`src/rtl/pipe_pkg.sv`:
```
// Shared definitions for the elastic inter-stage register: state encoding,
// payload field layout of the compact 32-bit IF/ID bus, and a mask helper.
package pipe_pkg;

    localparam logic [1:0] ST_EMPTY = 2'd0;
    localparam logic [1:0] ST_ONE   = 2'd1;
    localparam logic [1:0] ST_TWO   = 2'd2;

    typedef enum logic [1:0] {
        EMPTY = ST_EMPTY,
        ONE   = ST_ONE,
        TWO   = ST_TWO
    } state_t;

    // Compact IF/ID payload: pc in the upper half, instruction in the lower.
    localparam int unsigned INSTR_LSB = 0;
    localparam int unsigned INSTR_W   = 16;
    localparam int unsigned PC_LSB    = 16;
    localparam int unsigned PC_W      = 16;
    localparam int unsigned BUS_W     = 32;

    // Builds a mask covering [lsb +: w] of a BUS_W-bit payload.
    function automatic logic [BUS_W-1:0] field_mask(input int unsigned lsb,
                                                    input int unsigned w);
        logic [BUS_W-1:0] m;
        m = '0;
        for (int unsigned i = 0; i < BUS_W; i++) begin
            if (i >= lsb && i < lsb + w) m[i] = 1'b1;
        end
        return m;
    endfunction

endpackage

```
`src/rtl/pipe_stage_elastic.sv`:
```
// Elastic inter-stage register: valid/ready handshake, optional two-entry
// skid buffer, synchronous flush that masks held payload fields, and a
// saturating counter of cycles where the consumer was ready but starved.
module pipe_stage_elastic
    import pipe_pkg::*;
#(
    parameter int unsigned       DATA_W   = 32,
    parameter logic [DATA_W-1:0] CLR_MASK = {DATA_W{1'b1}},
    parameter bit                SKID     = 1'b1,
    parameter int unsigned       CNT_W    = 16
) (
    input  logic              clk,
    input  logic              reset_n,
    input  logic              flush,
    input  logic              in_valid,
    output logic              in_ready,
    input  logic [DATA_W-1:0] in_data,
    output logic              out_valid,
    input  logic              out_ready,
    output logic [DATA_W-1:0] out_data,
    output logic [1:0]        occupancy,
    output logic [CNT_W-1:0]  bubble_cnt
);

    state_t            state, state_n;
    logic [DATA_W-1:0] main_q, main_n;
    logic [DATA_W-1:0] skid_q, skid_n;
    logic              in_fire, out_fire;

    assign out_valid = (state != EMPTY);
    assign out_data  = main_q;
    assign occupancy = state;
    assign in_fire   = in_valid & in_ready;
    assign out_fire  = out_valid & out_ready;

    generate
        if (SKID) begin : g_skid
            logic ready_q;
            // Registered ready: low exactly while both entries are occupied.
            always_ff @(posedge clk) begin
                if (!reset_n) ready_q <= 1'b1;
                else          ready_q <= (state_n != TWO);
            end
            assign in_ready = ready_q;
        end else begin : g_noskid
            assign in_ready = out_ready | ~out_valid;
        end
    endgenerate

    // Next-state and entry updates; flush masks whatever is held, so a
    // payload accepted in the same cycle is dropped.
    always_comb begin
        state_n = state;
        main_n  = main_q;
        skid_n  = skid_q;
        case (state)
            EMPTY: begin
                if (in_fire) begin
                    state_n = ONE;
                    main_n  = in_data;
                end
            end
            ONE: begin
                if (in_fire && out_fire) begin
                    main_n = in_data;
                end else if (in_fire && SKID) begin
                    state_n = TWO;
                    skid_n  = in_data;
                end else if (out_fire) begin
                    state_n = EMPTY;
                end
            end
            TWO: begin
                if (out_fire) begin
                    state_n = ONE;
                    main_n  = skid_q;
                end
            end
            default: state_n = EMPTY;
        endcase
        if (flush) begin
            state_n = EMPTY;
            main_n  = main_q & ~CLR_MASK;
            skid_n  = skid_q & ~CLR_MASK;
        end
    end

    // State and entry registers; reset clears payload as well as control.
    always_ff @(posedge clk) begin
        if (!reset_n) begin
            state  <= EMPTY;
            main_q <= '0;
            skid_q <= '0;
        end else begin
            state  <= state_n;
            main_q <= main_n;
            skid_q <= skid_n;
        end
    end

    // Saturating bubble counter; flush does not touch it.
    always_ff @(posedge clk) begin
        if (!reset_n) begin
            bubble_cnt <= '0;
        end else if (out_ready && !out_valid && (bubble_cnt != {CNT_W{1'b1}})) begin
            bubble_cnt <= bubble_cnt + CNT_W'(1);
        end
    end

endmodule

```
`config.mk`:
```
export PLATFORM = asap7
export DESIGN_NAME = pipe_stage_elastic
export DESIGN_NICKNAME = d
export VERILOG_FILES = /design/src/rtl/pipe_pkg.sv /design/src/rtl/pipe_stage_elastic.sv
export SDC_FILE = /design/constraint.sdc
export NUM_CORES = 1
export LEC_CHECK = 0
export BUFFER_PORTS_ARGS = -buffer_cell BUFx2_ASAP7_75t_R
export CAP_MARGIN = 20
export CORE_MARGIN = 1
export CORE_UTILIZATION = 60
export CORNER = BC
export CTS_CLUSTER_DIAMETER = 50
export DETAILED_ROUTE_END_ITERATION = 12
export PLACE_DENSITY = 0.86
export SYNTH_ARGS = -nofsm -noshare
export SYNTH_HDL_FRONTEND = slang
export SYNTH_SLANG_ARGS = --single-unit
```
`constraint.sdc`:
```
# times in ps, capacitances in fF
create_clock -name clk -period 335 [get_ports clk]
set_clock_uncertainty 5 [all_clocks]
set_input_delay 67 -clock clk [delete_from_list [all_inputs] [get_ports clk]]
set_output_delay 67 -clock clk [all_outputs]
set_load 2 [all_outputs]
```
### Yosys cells after proc, flatten, opt, wreduce, memory -nomap -nowiden

Index checks and enable logic that the tools add are counted.

| storage, ports and cells | value |
|---|---|
| output and inout port bits | 52 |
| word-level logic and storage cells | 38 |
| latch bits | 0 |
| register bits after elaboration | 83 |
| input port bits | 37 |
| memories kept | 0 |
| ROM bits | 0 |
| bits in writable memories | 0 |

| operators by class | value |
|---|---|
| divide/modulo/power cells | 0 |
| bitwise operators | 4 |
| $mul | 0 |
| add/subtract/negate cells | 1 |
| equal/unequal tests | 7 |
| shift-type cells | 0 |
| reductions and logical operators | 10 |
| $lt $le $gt $ge | 0 |
| mux-type cells | 11 |

Operators by type and width:

| kind | count |
|---|---|
| $mux 32 | 3 |
| $pmux 32 s3 | 1 |
| $add 16x1->16 const B | 1 |
| $ne 16x16->1 const B | 1 |
| $mux 2 | 6 |
| $ne 2x2->1 const B | 4 |
| $pmux 2 s3 | 1 |
| $reduce_and 4->1 | 1 |
| $logic_and 1x1->1 | 3 |
| $reduce_and 3->1 | 1 |
| $reduce_bool 3->1 | 1 |
| $and 1x1->1 | 2 |
| $eq 2x1->1 const B | 1 |
| $eq 2x2->1 const B | 1 |
| $logic_not 2->1 | 1 |
| $not 1->1 | 2 |
| $reduce_bool 2->1 | 1 |
| $reduce_or 2->1 | 1 |
| $logic_not 1->1 | 1 |

### Depth between registers and ports, before layout

Gate-level depths: netlist of run 1.

| depth | value |
|---|---|
| depth after elaboration | 8 |
| mapped depth | 7 |
| gate-level depth less buffers | 5 |

### Worst setup path before layout of run 1

No wires, ideal clock.

| timing | value |
|---|---|
| kind | input to register |
| start | input port out_ready |
| end | register bubble_cnt[9] |
| required time | 315.0 ps |
| slack | 115.9 ps |
| arrival time | 199.1 ps |
| stages on the path | 6 |
| buffers on the path | 1 |
| setup time | 15.0 ps |
| cells stage by stage | BUFx2 NAND3x1 OR2x2 OR5x1 XNOR2x2 AND2x2 |

| on the way | value |
|---|---|
| cells in the longest elaborated chain, start to end | 2 |

RTL lines:

| item | RTL line | RTL |
|---|---|---|
| start, declared | pipe_stage_elastic.sv:19 | `input logic out_ready,` |
| $logic_and 1x1->1 (2 in a row) | pipe_stage_elastic.sv:105 | `end else if (out_ready && !out_valid && (bubble_cnt != {CNT_W{1'b1}})) begin` |
| end signal, assigned | pipe_stage_elastic.sv:106 | `bubble_cnt <= bubble_cnt + CNT_W'(1);` |
| end, declared | pipe_stage_elastic.sv:22 | `output logic [CNT_W-1:0] bubble_cnt` |

No other way between the ends.
A chain may end at the register's enable or synchronous reset.

### Worst setup path after layout of run 1

| timing | value |
|---|---|
| start | register state[1] (netlist: occupancy[1]) |
| end | register main_q[16] (netlist: out_data[16]) |

| on the way | value |
|---|---|
| cells in the longest elaborated chain, start to end | 5 |
| elaborated cells on any way between the ends | 12 |
| classes of those cells | eq/ne: 5; mux: 1; bitwise: 1; reduce/logical: 5 |

RTL lines:

| item | RTL line | RTL |
|---|---|---|
| start, declared | pipe_stage_elastic.sv:25 | `state_t state, state_n;` |
| start signal, assigned | pipe_stage_elastic.sv:95 | `state <= state_n;` |
| $reduce_bool 2->1 | pipe_stage_elastic.sv:30 | `assign out_valid = (state != EMPTY);` |
| $and 1x1->1 | pipe_stage_elastic.sv:34 | `assign out_fire = out_valid & out_ready;` |
| $logic_and 1x1->1 | pipe_stage_elastic.sv:64 | `if (in_fire && out_fire) begin` |
| $ne 2x2->1 (no line) | n/a |  |
| $reduce_and 4->1 (no line) | n/a |  |
| end signal, assigned | pipe_stage_elastic.sv:96 | `main_q <= main_n;` |
| end, declared | pipe_stage_elastic.sv:26 | `logic [DATA_W-1:0] main_q, main_n;` |

Parallel ways exist; a longest one is shown, timed or not.

==> results.txt, run 1 <==
Status = complete, no violations
Max-cap violations = 0
Worst Hold Class = primary input to flop
Synthesized Nets = 488
CTS sink cnt = 83
Fmax = 4110 MHz
Post-synth top area cell = DFFHQNx1
WL M2 = 393 µm
Cell Count, Final, Fillers Out = 593
Share of cells above drive strength 1 = 31.5%
Clock latency on the worst-skew pair = 49 ps
Clock H-tree levels = 3
M4 routed WL = 130 µm
Slew HR = 52.1%
IO Count = 89
# fillers = 491
CTS tree = done
Via density per instance = 7.26
Fin nets = 553
Critical Path AT = 275 ps
Die Wd = 11.9 µm
Top cell type's share of synthesized area = 41.1%
Cell total after placement = 577
Port Buffer Count = 88
Rows = 36
Via count = 4303
Die ar. = 142 µm²
Detailed-router iteration count before antenna repair = 4
RSZ-0062 raised after global routing = no
Placed wire-length estimate = 720 µm
TNS Setup = 0 ps
Most frequent cells after synthesis = 83 x DFFHQNx1, 60 x INVx1, 40 x OR3x1
Initial drt markers = 185
CP Launch Point = occupancy[1]
Initial Util = 61.6%
Slew @ Worst Pin = 153 ps
Worst VDD drop = 0.00306 V
Logic pwr share = 12.6%
Power Dens Cells = 10800 nW/µm²
Minimum clock period after layout = 244 ps
Post-synthesis sequential area ratio = 41.1%
Worst reg2reg path startpoint = occupancy[1]
CTS max path bufs = 2
Mapped Area = 58.9 µm²
Hold slack = 31.2 ps
Post-synthesis async set-or-reset flop share = 0%
Drt drc = 0
Hold-fix buffers, CTS = 0
Length of routed M3 wiring = 518 µm
Setup CP Type = flop to flop
Vias in the first global route = 3906
First-pass GRT wire length = 1740 µm
Largest net degree at the start of global routing = 65
Sw Ratio = 27.2%
Hold Crit Start = in_data[10]
Overall Global Routing Usage = 9.44%
Netlist cell types = 28
Sequential Power Share = 53.8%
Final core occ = 69.9%
Clock power share = 33.7%
Leak pwr = 38.6 nW
Internal power = 0.000527 W
#FFs+latches synth = 83
Core Area = 95.5 µm²
Final Cycle Share = 72.7%
Post-DP Area = 65.0 µm²
Finished Cell Area = 66.7 µm²
Mean post-synth cell area = 0.131 µm²
Final setup fails = 0
Worst endpoint required time = 366 ps
CP Capture Type = flop
Syn. warnings = 1
CTS clk-pin slew, worst paths = 33 ps
Ant. Diodes = 0
Die height = 11.9 µm
DR WL/cell = 1.84 µm
Most common cell in the netlist = DFFHQNx1
Final hold vios = 0
GRT overflow = 0
Area contributors post-synth = DFFHQNx1 41%, AO221x1 7.9%, AOI21x1 6.7%
Main synth FF type = DFFHQNx1
TritonCTS Buffers = 9
Routed wire length = 1090 µm
CTS root buffer = BUFx2
GP Congestion = 0.533
Synth-to-Final Area Change = 13.3%
Slew Viols, Final = 0
Synthesized instance count = 451
Crit Path Max Fanout = 46
Postcts setup bufs = 0
Switching power = 0.000197 W
CTS resizes = 0
Post-route antenna net violation count = 0
CP startpoint kind = flop
## state kept, by name, indices dropped and copies added (netlist names)
name / count
out_data: 32
bubble_cnt: 16
skid_q: 32
occupancy: 2
in_ready: 1
## worst max-delay path, stage by stage (launching register included)
cell and delay (ps):
DFFHQNx1 56, INVx1 21, AND2x2 45, BUFx6f 31, NOR2x1 14, AO221x1 26, AOI21x1 9
## layer usage
layer	up-vias	global-route usage (%)	share of wire, %
M1	1684	-	-
M2	2268	21.2	36
M3	293	18.4	48
M4	58	3.24	12
M5	0	3.35	4.3
M6	0	0	0
M7	-	0	0
## cell usage in the layout, fill, tap and decap left out, types with 6 or more instances in the layout
master and n:
OR3x1 40, OA211x2 34, BUFx2 97, INVx1 60, OR4x1 9, AND2x2 11, AOI21x1 34, NAND2x1 38
NOR2x1 35, AO221x1 32, DFFHQNx1 83, AND3x1 6
## stage by stage
stage	setup WS (ps)	power, W
global route	88.5	0.000739
finish	91.4	0.000724
floorplan	116	0.000471
detailed placement	88.4	0.000494
global placement	90.7	0.000493
CTS	107	0.000724
## worst paths after layout
kind / endpoint / slack, ps / cells past startpoint
hold reg to reg: bubble_cnt[15] / 36 / 1
setup reg to reg: out_data[16] / 91 / 6
setup / recovery: out_data[16] / 91 / 6
hold / removal: skid_q[10] / 31 / 2
## area by class of cell
type	count	area, µm²	area share, %
Clock buffer	13	1.44	2.16
Clock inverter	3	0.306	0.459
Multi-Input combinational cell	271	29.2	43.8
Sequential cell	83	24.2	36.3
Timing Repair Buffer	91	6.85	10.3
Inverter	60	2.62	3.93
Tap cell	72	2.10	3.15
## kinds of logic after synthesis
family | after synthesis | share of synthesized area (%)
AND/OR/NAND/NOR | 154 | 24.1
flip-flops | 83 | 41.1
XOR/XNOR | 8 | 2.25
buffers and inverters | 97 | 9.33
AO/OA/AOI/OAI | 109 | 23.2
## power by group through the flow
stage	combinational (W)	sequential, W	clock (W)
final	0.0000910	0.000389	0.000244
after CTS	0.0000909	0.000389	0.000244
after global routing	0.0000950	0.000390	0.000254
after detailed placement	0.0000906	0.000404	0
after floorplan	0.0000692	0.000402	0
after global placement	0.0000897	0.000404	0
Note: power is estimated with default switching activity, not from simulation.
==> run 2: changes to the inputs <==
- ABC_AREA: default -> 1
- CORE_UTILIZATION: 60 -> 56
- PLACE_DENSITY: 0.86 -> 0.81
- clock period: 335 -> 240 ps (I/O delays scaled with it)
==> results.txt, run 2 <==
WHS Endpoint = skid_q[21] (was skid_q[10])
DR WL/cell = 1.58 µm (was 1.84 µm)
Final core occ = 66.0% (was 69.9%)
RSZ-0062 raised after global routing = no (unchanged)
CTS max path bufs = 2 (unchanged)
Worst Hold Class = primary input to flop (unchanged)
GP Congestion = 0.537 (was 0.533)
Post-DP Area = 68.4 µm² (was 65.0 µm²)
Routed wire length = 1020 µm (was 1090 µm)
CTS tree = done (unchanged)
Mapped Area = 60.1 µm² (was 58.9 µm²)
Detailed-router iteration count before antenna repair = 2 (was 4)
Slew @ Worst Pin = 75.6 ps (was 153 ps)
CP startpoint kind = flop (unchanged)
Fin nets = 602 (was 553)
Most frequent cells in the layout = 98 x BUFx2, 83 x DFFHQNx1, 82 x AOI21x1 (was 97 x BUFx2, 83 x DFFHQNx1, 60 x INVx1)
Slew HR = 76.4% (was 52.1%)
Top cell type's share of synthesized area = 40.3% (was 41.1%)
Leak pwr = 40.1 nW (was 38.6 nW)
Drt drc = 0 (unchanged)
Area contributors post-synth = DFFHQNx1 40%, AOI21x1 16%, OA21x2 11% (was DFFHQNx1 41%, AO221x1 7.9%, AOI21x1 6.7%)
GRT overflow = 0 (unchanged)
Post-synthesis async set-or-reset flop share = 0% (unchanged)
Internal power = 0.000725 W (was 0.000527 W)
Worst VDD drop = 0.00694 V (was 0.00306 V)
Overall Global Routing Usage = 8.38% (was 9.44%)
Core Area = 106 µm² (was 95.5 µm²)
Final hold vios = 0 (unchanged)
TritonCTS Buffers = 9 (unchanged)
Status = complete, no violations (unchanged)
Max-cap violations = 0 (unchanged)
Slew Viols, Final = 0 (unchanged)
Post-synth top area cell = DFFHQNx1 (unchanged)
Final setup fails = 0 (unchanged)
Postcts setup bufs = 0 (unchanged)
Clock power share = 29.8% (was 33.7%)
IO Count = 89 (unchanged)
Fmax = 4870 MHz (was 4110 MHz)
Synthesized Nets = 516 (was 488)
CTS root buffer = BUFx2 (unchanged)
Share of cells above drive strength 1 = 35.7% (was 31.5%)
Switching power = 0.000262 W (was 0.000197 W)
Minimum clock period after layout = 205 ps (was 244 ps)
Via count = 4085 (was 4303)
Synth-to-Final Area Change = 16.2% (was 13.3%)
Die height = 12.4 µm (was 11.9 µm)
Netlist cell types = 20 (was 28)
Post-synthesis sequential area ratio = 40.3% (was 41.1%)
Worst path slowest cell = DFFHQNx1 (unchanged)
Finished Cell Area = 69.8 µm² (was 66.7 µm²)
Crit Path Max Fanout = 13 (was 46)
Main synth FF type = DFFHQNx1 (unchanged)
#FFs+latches synth = 83 (unchanged)
Rows = 38 (was 36)
Post-route antenna net violation count = 0 (unchanged)
Storage cell area = 24.2 µm² (unchanged)
Placed wire-length estimate = 780 µm (was 720 µm)
Hold-fix buffers, CTS = 0 (unchanged)
Via density per instance = 6.34 (was 7.26)
Multi-input gate area = 31.0 µm² (was 29.2 µm²)
Sw Ratio = 26.6% (was 27.2%)
Most common cell in the netlist = DFFHQNx1 (unchanged)
# fillers = 587 (was 491)
Largest net degree at the start of global routing = 39 (was 65)
Worst endpoint required time = 271 ps (was 366 ps)
CP Cell Sequence = NOR2x2 -> NAND2x2 -> NOR2x2 -> AOI21x1 -> BUFx6f -> OAI21x1 -> AOI21x1 (was INVx1 -> AND2x2 -> BUFx6f -> NOR2x1 -> AO221x1 -> AOI21x1)
Most common cell after layout, fill and taps aside = BUFx2 (unchanged)
CTS resizes = 0 (unchanged)
Setup CP Type = flop to flop (unchanged)
Worst reg2reg path startpoint = bubble_cnt[1] (was occupancy[1])
Critical Path AT = 237 ps (was 275 ps)
Clock H-tree levels = 3 (unchanged)
R2R depth = 7 (was 6)
Port Buffer Count = 88 (unchanged)
CP Capture Type = flop (unchanged)
TNS Setup = 0 ps (unchanged)
Most frequent cells after synthesis = 83 x DFFHQNx1, 82 x AOI21x1, 65 x NOR2x1, 65 x OA21x2, 60 x INVx1 (was 83 x DFFHQNx1, 60 x INVx1, 40 x OR3x1)
Hold path cells = 2 (unchanged)
Ant. Diodes = 0 (unchanged)
CTS sink cnt = 83 (unchanged)
Logic pwr share = 14.4% (was 12.6%)
Initial Util = 56.8% (was 61.6%)
Worst path max stage delay = 52 ps (was 56 ps)
Syn. warnings = 1 (unchanged)
R2r endpoint = bubble_cnt[11] (was out_data[16])
Initial drt markers = 90 (was 185)
Synthesized instance count = 479 (was 451)
R2R setup slack = 35 ps (was 91 ps)
Power Dens Cells = 14100 nW/µm² (was 10800 nW/µm²)
Mean post-synth cell area = 0.125 µm² (was 0.131 µm²)
Die ar. = 153 µm² (was 142 µm²)
CTS clk-pin slew, worst paths = 28 ps (was 33 ps)
Final Cycle Share = 85.6% (was 72.7%)
Vias in the first global route = 3934 (was 3906)
Hold Crit Start = in_data[21] (was in_data[10])
Sequential Power Share = 55.7% (was 53.8%)
Clock latency on the worst-skew pair = 47 ps (was 49 ps)
Die Wd = 12.4 µm (was 11.9 µm)
First-pass GRT wire length = 1690 µm (was 1740 µm)
run 2: cell count changes after synthesis, sizes merged, moves of 10 or more:
cell / change
OR3: -40
AO221: -32
OA21: +62
NAND2: -10
NOR2: +32
AOI21: +48
OA211: -34
AO21: +37
run 2: power groups by stage:
stage               logic (W)  registers, W  clock network [W]
floorplan            0.000102      0.000570                  0
global placement     0.000141      0.000571                  0
detailed placement   0.000143      0.000571                  0
CTS                  0.000143      0.000550           0.000297
global route         0.000149      0.000551           0.000311
finish               0.000142      0.000550           0.000295
run 2: final cells by class:
cell class	instances	share of cell area, %
Clock inverter	1	0.104
Sequential cell	83	34.7
Inverter	62	3.95
Tap cell	76	3.18
Multi-Input combinational cell	306	44.5
Timing Repair Buffer	103	11.7
Clock buffer	13	1.88
run 2: cells by family after synthesis:
logic type             count (synthesis)  synth area share (%)
AO/OA/AOI/OAI                        193                  34.0
AND/OR/NAND/NOR                      109                  16.3
buffers and inverters                 90                  8.27
flip-flops                            83                  40.3
XOR/XNOR                               4                  1.07
run 2: worst max-delay path, delay by kind of cell, from the launching register on:
family | cells | cell delay [ps]
buffers and inverters | 1 | 26
AOI/OAI and AO/OA | 3 | 50
and+or+nand+nor | 3 | 55
DFF | 1 | 52
run 2: layer usage:
layer / wire length [µm] / global-route usage [%] / part of all wire (%)
M3: 466 / 16.0 / 46
M5: 49 / 3.31 / 4.8
M4: 86 / 3.23 / 8.5
M6: 0 / 0 / 0
M7: 0 / 0 / 0
M2: 413 / 18.7 / 41
run 2: worst max path at each step:
stage	from	to	slack, ps	cells after the start
after floorplan	reset_n	out_data[23]	37	8
after global placement	occupancy[1]	out_data[16]	39	7
after detailed placement	occupancy[1]	out_data[18]	37	7
after CTS	bubble_cnt[4]	bubble_cnt[11]	37	7
after global routing	occupancy[1]	out_data[18]	28	7
final	bubble_cnt[1]	bubble_cnt[11]	35	7
run 2: per-stage QoR:
| stage | hold slack (ps) | cells | power, W | worst slack [ps] |
|---|---|---|---|---|
| floorplan | 33.9 | 479 | 0.000672 | 37.4 |
| global placement | 35.1 | 630 | 0.000712 | 39.4 |
| detailed placement | 35.4 | 630 | 0.000714 | 36.7 |
| CTS | 7.38 | 644 | 0.000990 | 37.2 |
| global route | 4.80 | 644 | 0.00101 | 27.8 |
| finish | 9.05 | 644 | 0.000987 | 34.6 |
==> run 3: changes to the inputs <==
- CORE_UTILIZATION: 56 -> 51
- PLACE_DENSITY: 0.81 -> 0.78
- REMOVE_ABC_BUFFERS: default -> 1
- clock period: 240 -> 180 ps (I/O delays scaled with it)
==> results.txt, run 3 (synthesis results as in run 2) <==
Routed wire length = 1210 µm (was 1020 µm)
Power Dens Cells = 20600 nW/µm² (was 14100 nW/µm²)
Most frequent cells in the layout = 120 x BUFx2, 83 x DFFHQNx1, 82 x AOI21x1 (was 98 x BUFx2, 83 x DFFHQNx1, 82 x AOI21x1)
Worst setup margin = 0.724 ps (was 34.6 ps)
Largest net degree at the start of global routing = 23 (was 39)
R2R setup slack = 0.7 ps (was 35 ps)
GP Congestion = 0.524 (was 0.537)
TritonCTS Buffers = 9 (unchanged)
Clock H-tree levels = 3 (unchanged)
Via count = 4560 (was 4085)
CP Capture Type = flop (unchanged)
Overall Global Routing Usage = 9.23% (was 8.38%)
CTS root buffer = BUFx4 (was BUFx2)
Drt drc = 0 (unchanged)
Slew HR = 86.5% (was 76.4%)
WHS Endpoint = skid_q[25] (was skid_q[21])
GRT overflow = 0 (unchanged)
Max-cap violations = 0 (unchanged)
Port Buffer Count = 88 (unchanged)
Most common cell after layout, fill and taps aside = BUFx2 (unchanged)
Placed wire-length estimate = 893 µm (was 780 µm)
Clock latency on the worst-skew pair = 48 ps (was 47 ps)
Worst VDD drop = 0.0111 V (was 0.00694 V)
Initial drt markers = 67 (was 90)
Hold Crit Start = in_data[25] (was in_data[21])
Fmax = 5580 MHz (was 4870 MHz)
CTS max path bufs = 2 (unchanged)
Post-route antenna net violation count = 0 (unchanged)
Share of cells above drive strength 1 = 44.8% (was 35.7%)
Leak pwr = 49.2 nW (was 40.1 nW)
Die height = 12.9 µm (was 12.4 µm)
R2R depth = 6 (was 7)
Worst Hold Class = primary input to flop (unchanged)
IO Count = 89 (unchanged)
Synth-to-Final Area Change = 29.3% (was 16.2%)
Status = complete, no violations (unchanged)
CTS sink cnt = 83 (unchanged)
Detailed-router iteration count before antenna repair = 3 (was 2)
Via density per instance = 6.34 (about the same)
Hold slack = 8.55 ps (was 9.05 ps)
Final setup fails = 0 (unchanged)
Core Area = 114 µm² (was 106 µm²)
Post-DP Area = 71.0 µm² (was 68.4 µm²)
RSZ-0062 raised after global routing = yes (was no)
Pre-CTS WS = 3.67 ps (was 36.7 ps)
Slew @ Worst Pin = 43.3 ps (was 75.6 ps)
First-pass GRT wire length = 1990 µm (was 1690 µm)
Final Cycle Share = 99.6% (was 85.6%)
Final hold vios = 0 (unchanged)
Finished Cell Area = 77.7 µm² (was 69.8 µm²)
DR WL/cell = 1.68 µm (was 1.58 µm)
Vias in the first global route = 4463 (was 3934)
CTS tree = done (unchanged)
R2r endpoint = skid_q[19] (was bubble_cnt[11])
Fin nets = 673 (was 602)
Worst endpoint required time = 215 ps (was 271 ps)
Slew Viols, Final = 0 (unchanged)
Minimum clock period after layout = 179 ps (was 205 ps)
CTS clk-pin slew, worst paths = 20 ps (was 28 ps)
Ant. Diodes = 0 (unchanged)
Critical Path AT = 215 ps (was 237 ps)
Setup CP Type = flop to flop (unchanged)
Hold path cells = 3 (was 2)
CP startpoint kind = flop (unchanged)
Die Wd = 12.9 µm (was 12.4 µm)
Worst reg2reg path startpoint = occupancy[1] (was bubble_cnt[1])
Initial Util = 52.8% (was 56.8%)
Die ar. = 165 µm² (was 153 µm²)
Crit Path Max Fanout = 12 (was 13)
Rows = 39 (was 38)
## run 3: cell types whose count changed in the layout (fill, tap and decap cells not counted), moves of 2 or more
cell / previous run / this run
BUFx2: 98 / 120
BUFx3: 7 / 40
BUFx4: 0 / 9
BUFx24: 0 / 2
NAND2x1: 25 / 23
INVx1: 59 / 51
INVx2: 3 / 11
BUFx6f: 8 / 16
NAND2x2: 3 / 5
## run 3: critical path: stages, from the launching register on
cell,delay [ps]
DFFHQNx1,43
BUFx3,17
INVx2,9
OR4x2,40
BUFx3,26
AOI21x1,12
OA21x2,17
## run 3: power by group
| group | internal (W) | total (W) | switching (W) | leakage, nW |
|---|---|---|---|---|
| clock | 0.000392 | 0.000637 | 0.000245 | 2.37 |
| sequential | 0.000717 | 0.000733 | 0.0000162 | 13.6 |
| combinational | 0.000111 | 0.000229 | 0.000117 | 33.3 |
| total | 0.00122 | 0.00160 | 0.000378 | 49.2 |
## run 3: per-layer routing
metal / global-route usage (%) / wire (µm) / share of wire, % / vias up
M7: 0 / 0 / 0 / -
M6: 0 / 0 / 0 / 0
M5: 4.37 / 67 / 5.6 / 0
M4: 3.09 / 107 / 8.9 / 63
M3: 18.6 / 599 / 50 / 238
M2: 19.1 / 432 / 36 / 2394
M1: - / - / - / 1865
## run 3: worst max path at each step
stage / start / endpoint / slack (ps) / cells past startpoint
floorplan: reset_n / in_ready / -179 / 6
global placement: occupancy[1] / skid_q[19] / 5 / 6
detailed placement: occupancy[1] / skid_q[19] / 4 / 6
CTS: bubble_cnt[4] / bubble_cnt[4] / 0.8 / 3
global route: bubble_cnt[1] / bubble_cnt[9] / -5 / 8
finish: occupancy[1] / skid_q[19] / 0.7 / 6
## run 3: metrics by stage
step	setup TNS (ps)	utilization, %	std cells	power [W]
floorplan	-11018	-	451	0.000900
global placement	0	62.4	657	0.000961
detailed placement	0	62.4	657	0.000963
CTS	0	67.4	711	0.00160
global route	-33.5	68.3	719	0.00164
finish	0	68.3	719	0.00160
## run 3: cell type report
| class | instances | area, µm² |
|---|---|---|
| repair buffers | 174 | 14.4 |
| flip-flops and latches | 83 | 24.2 |
| inverters | 62 | 2.87 |
| well taps | 78 | 2.27 |
| fillers | 562 | 36.0 |
| multi-input cells | 306 | 31.3 |
| clock buffers | 16 | 2.64 |
## run 3: what timing repair did
action                                 CTS  global route
hold buffers                            32             0
resized for setup                        6            12
setup endpoints to repair                6            27
endpoints found under the hold margin   32             0
setup buffers                            6             9
pin swaps                                0             9
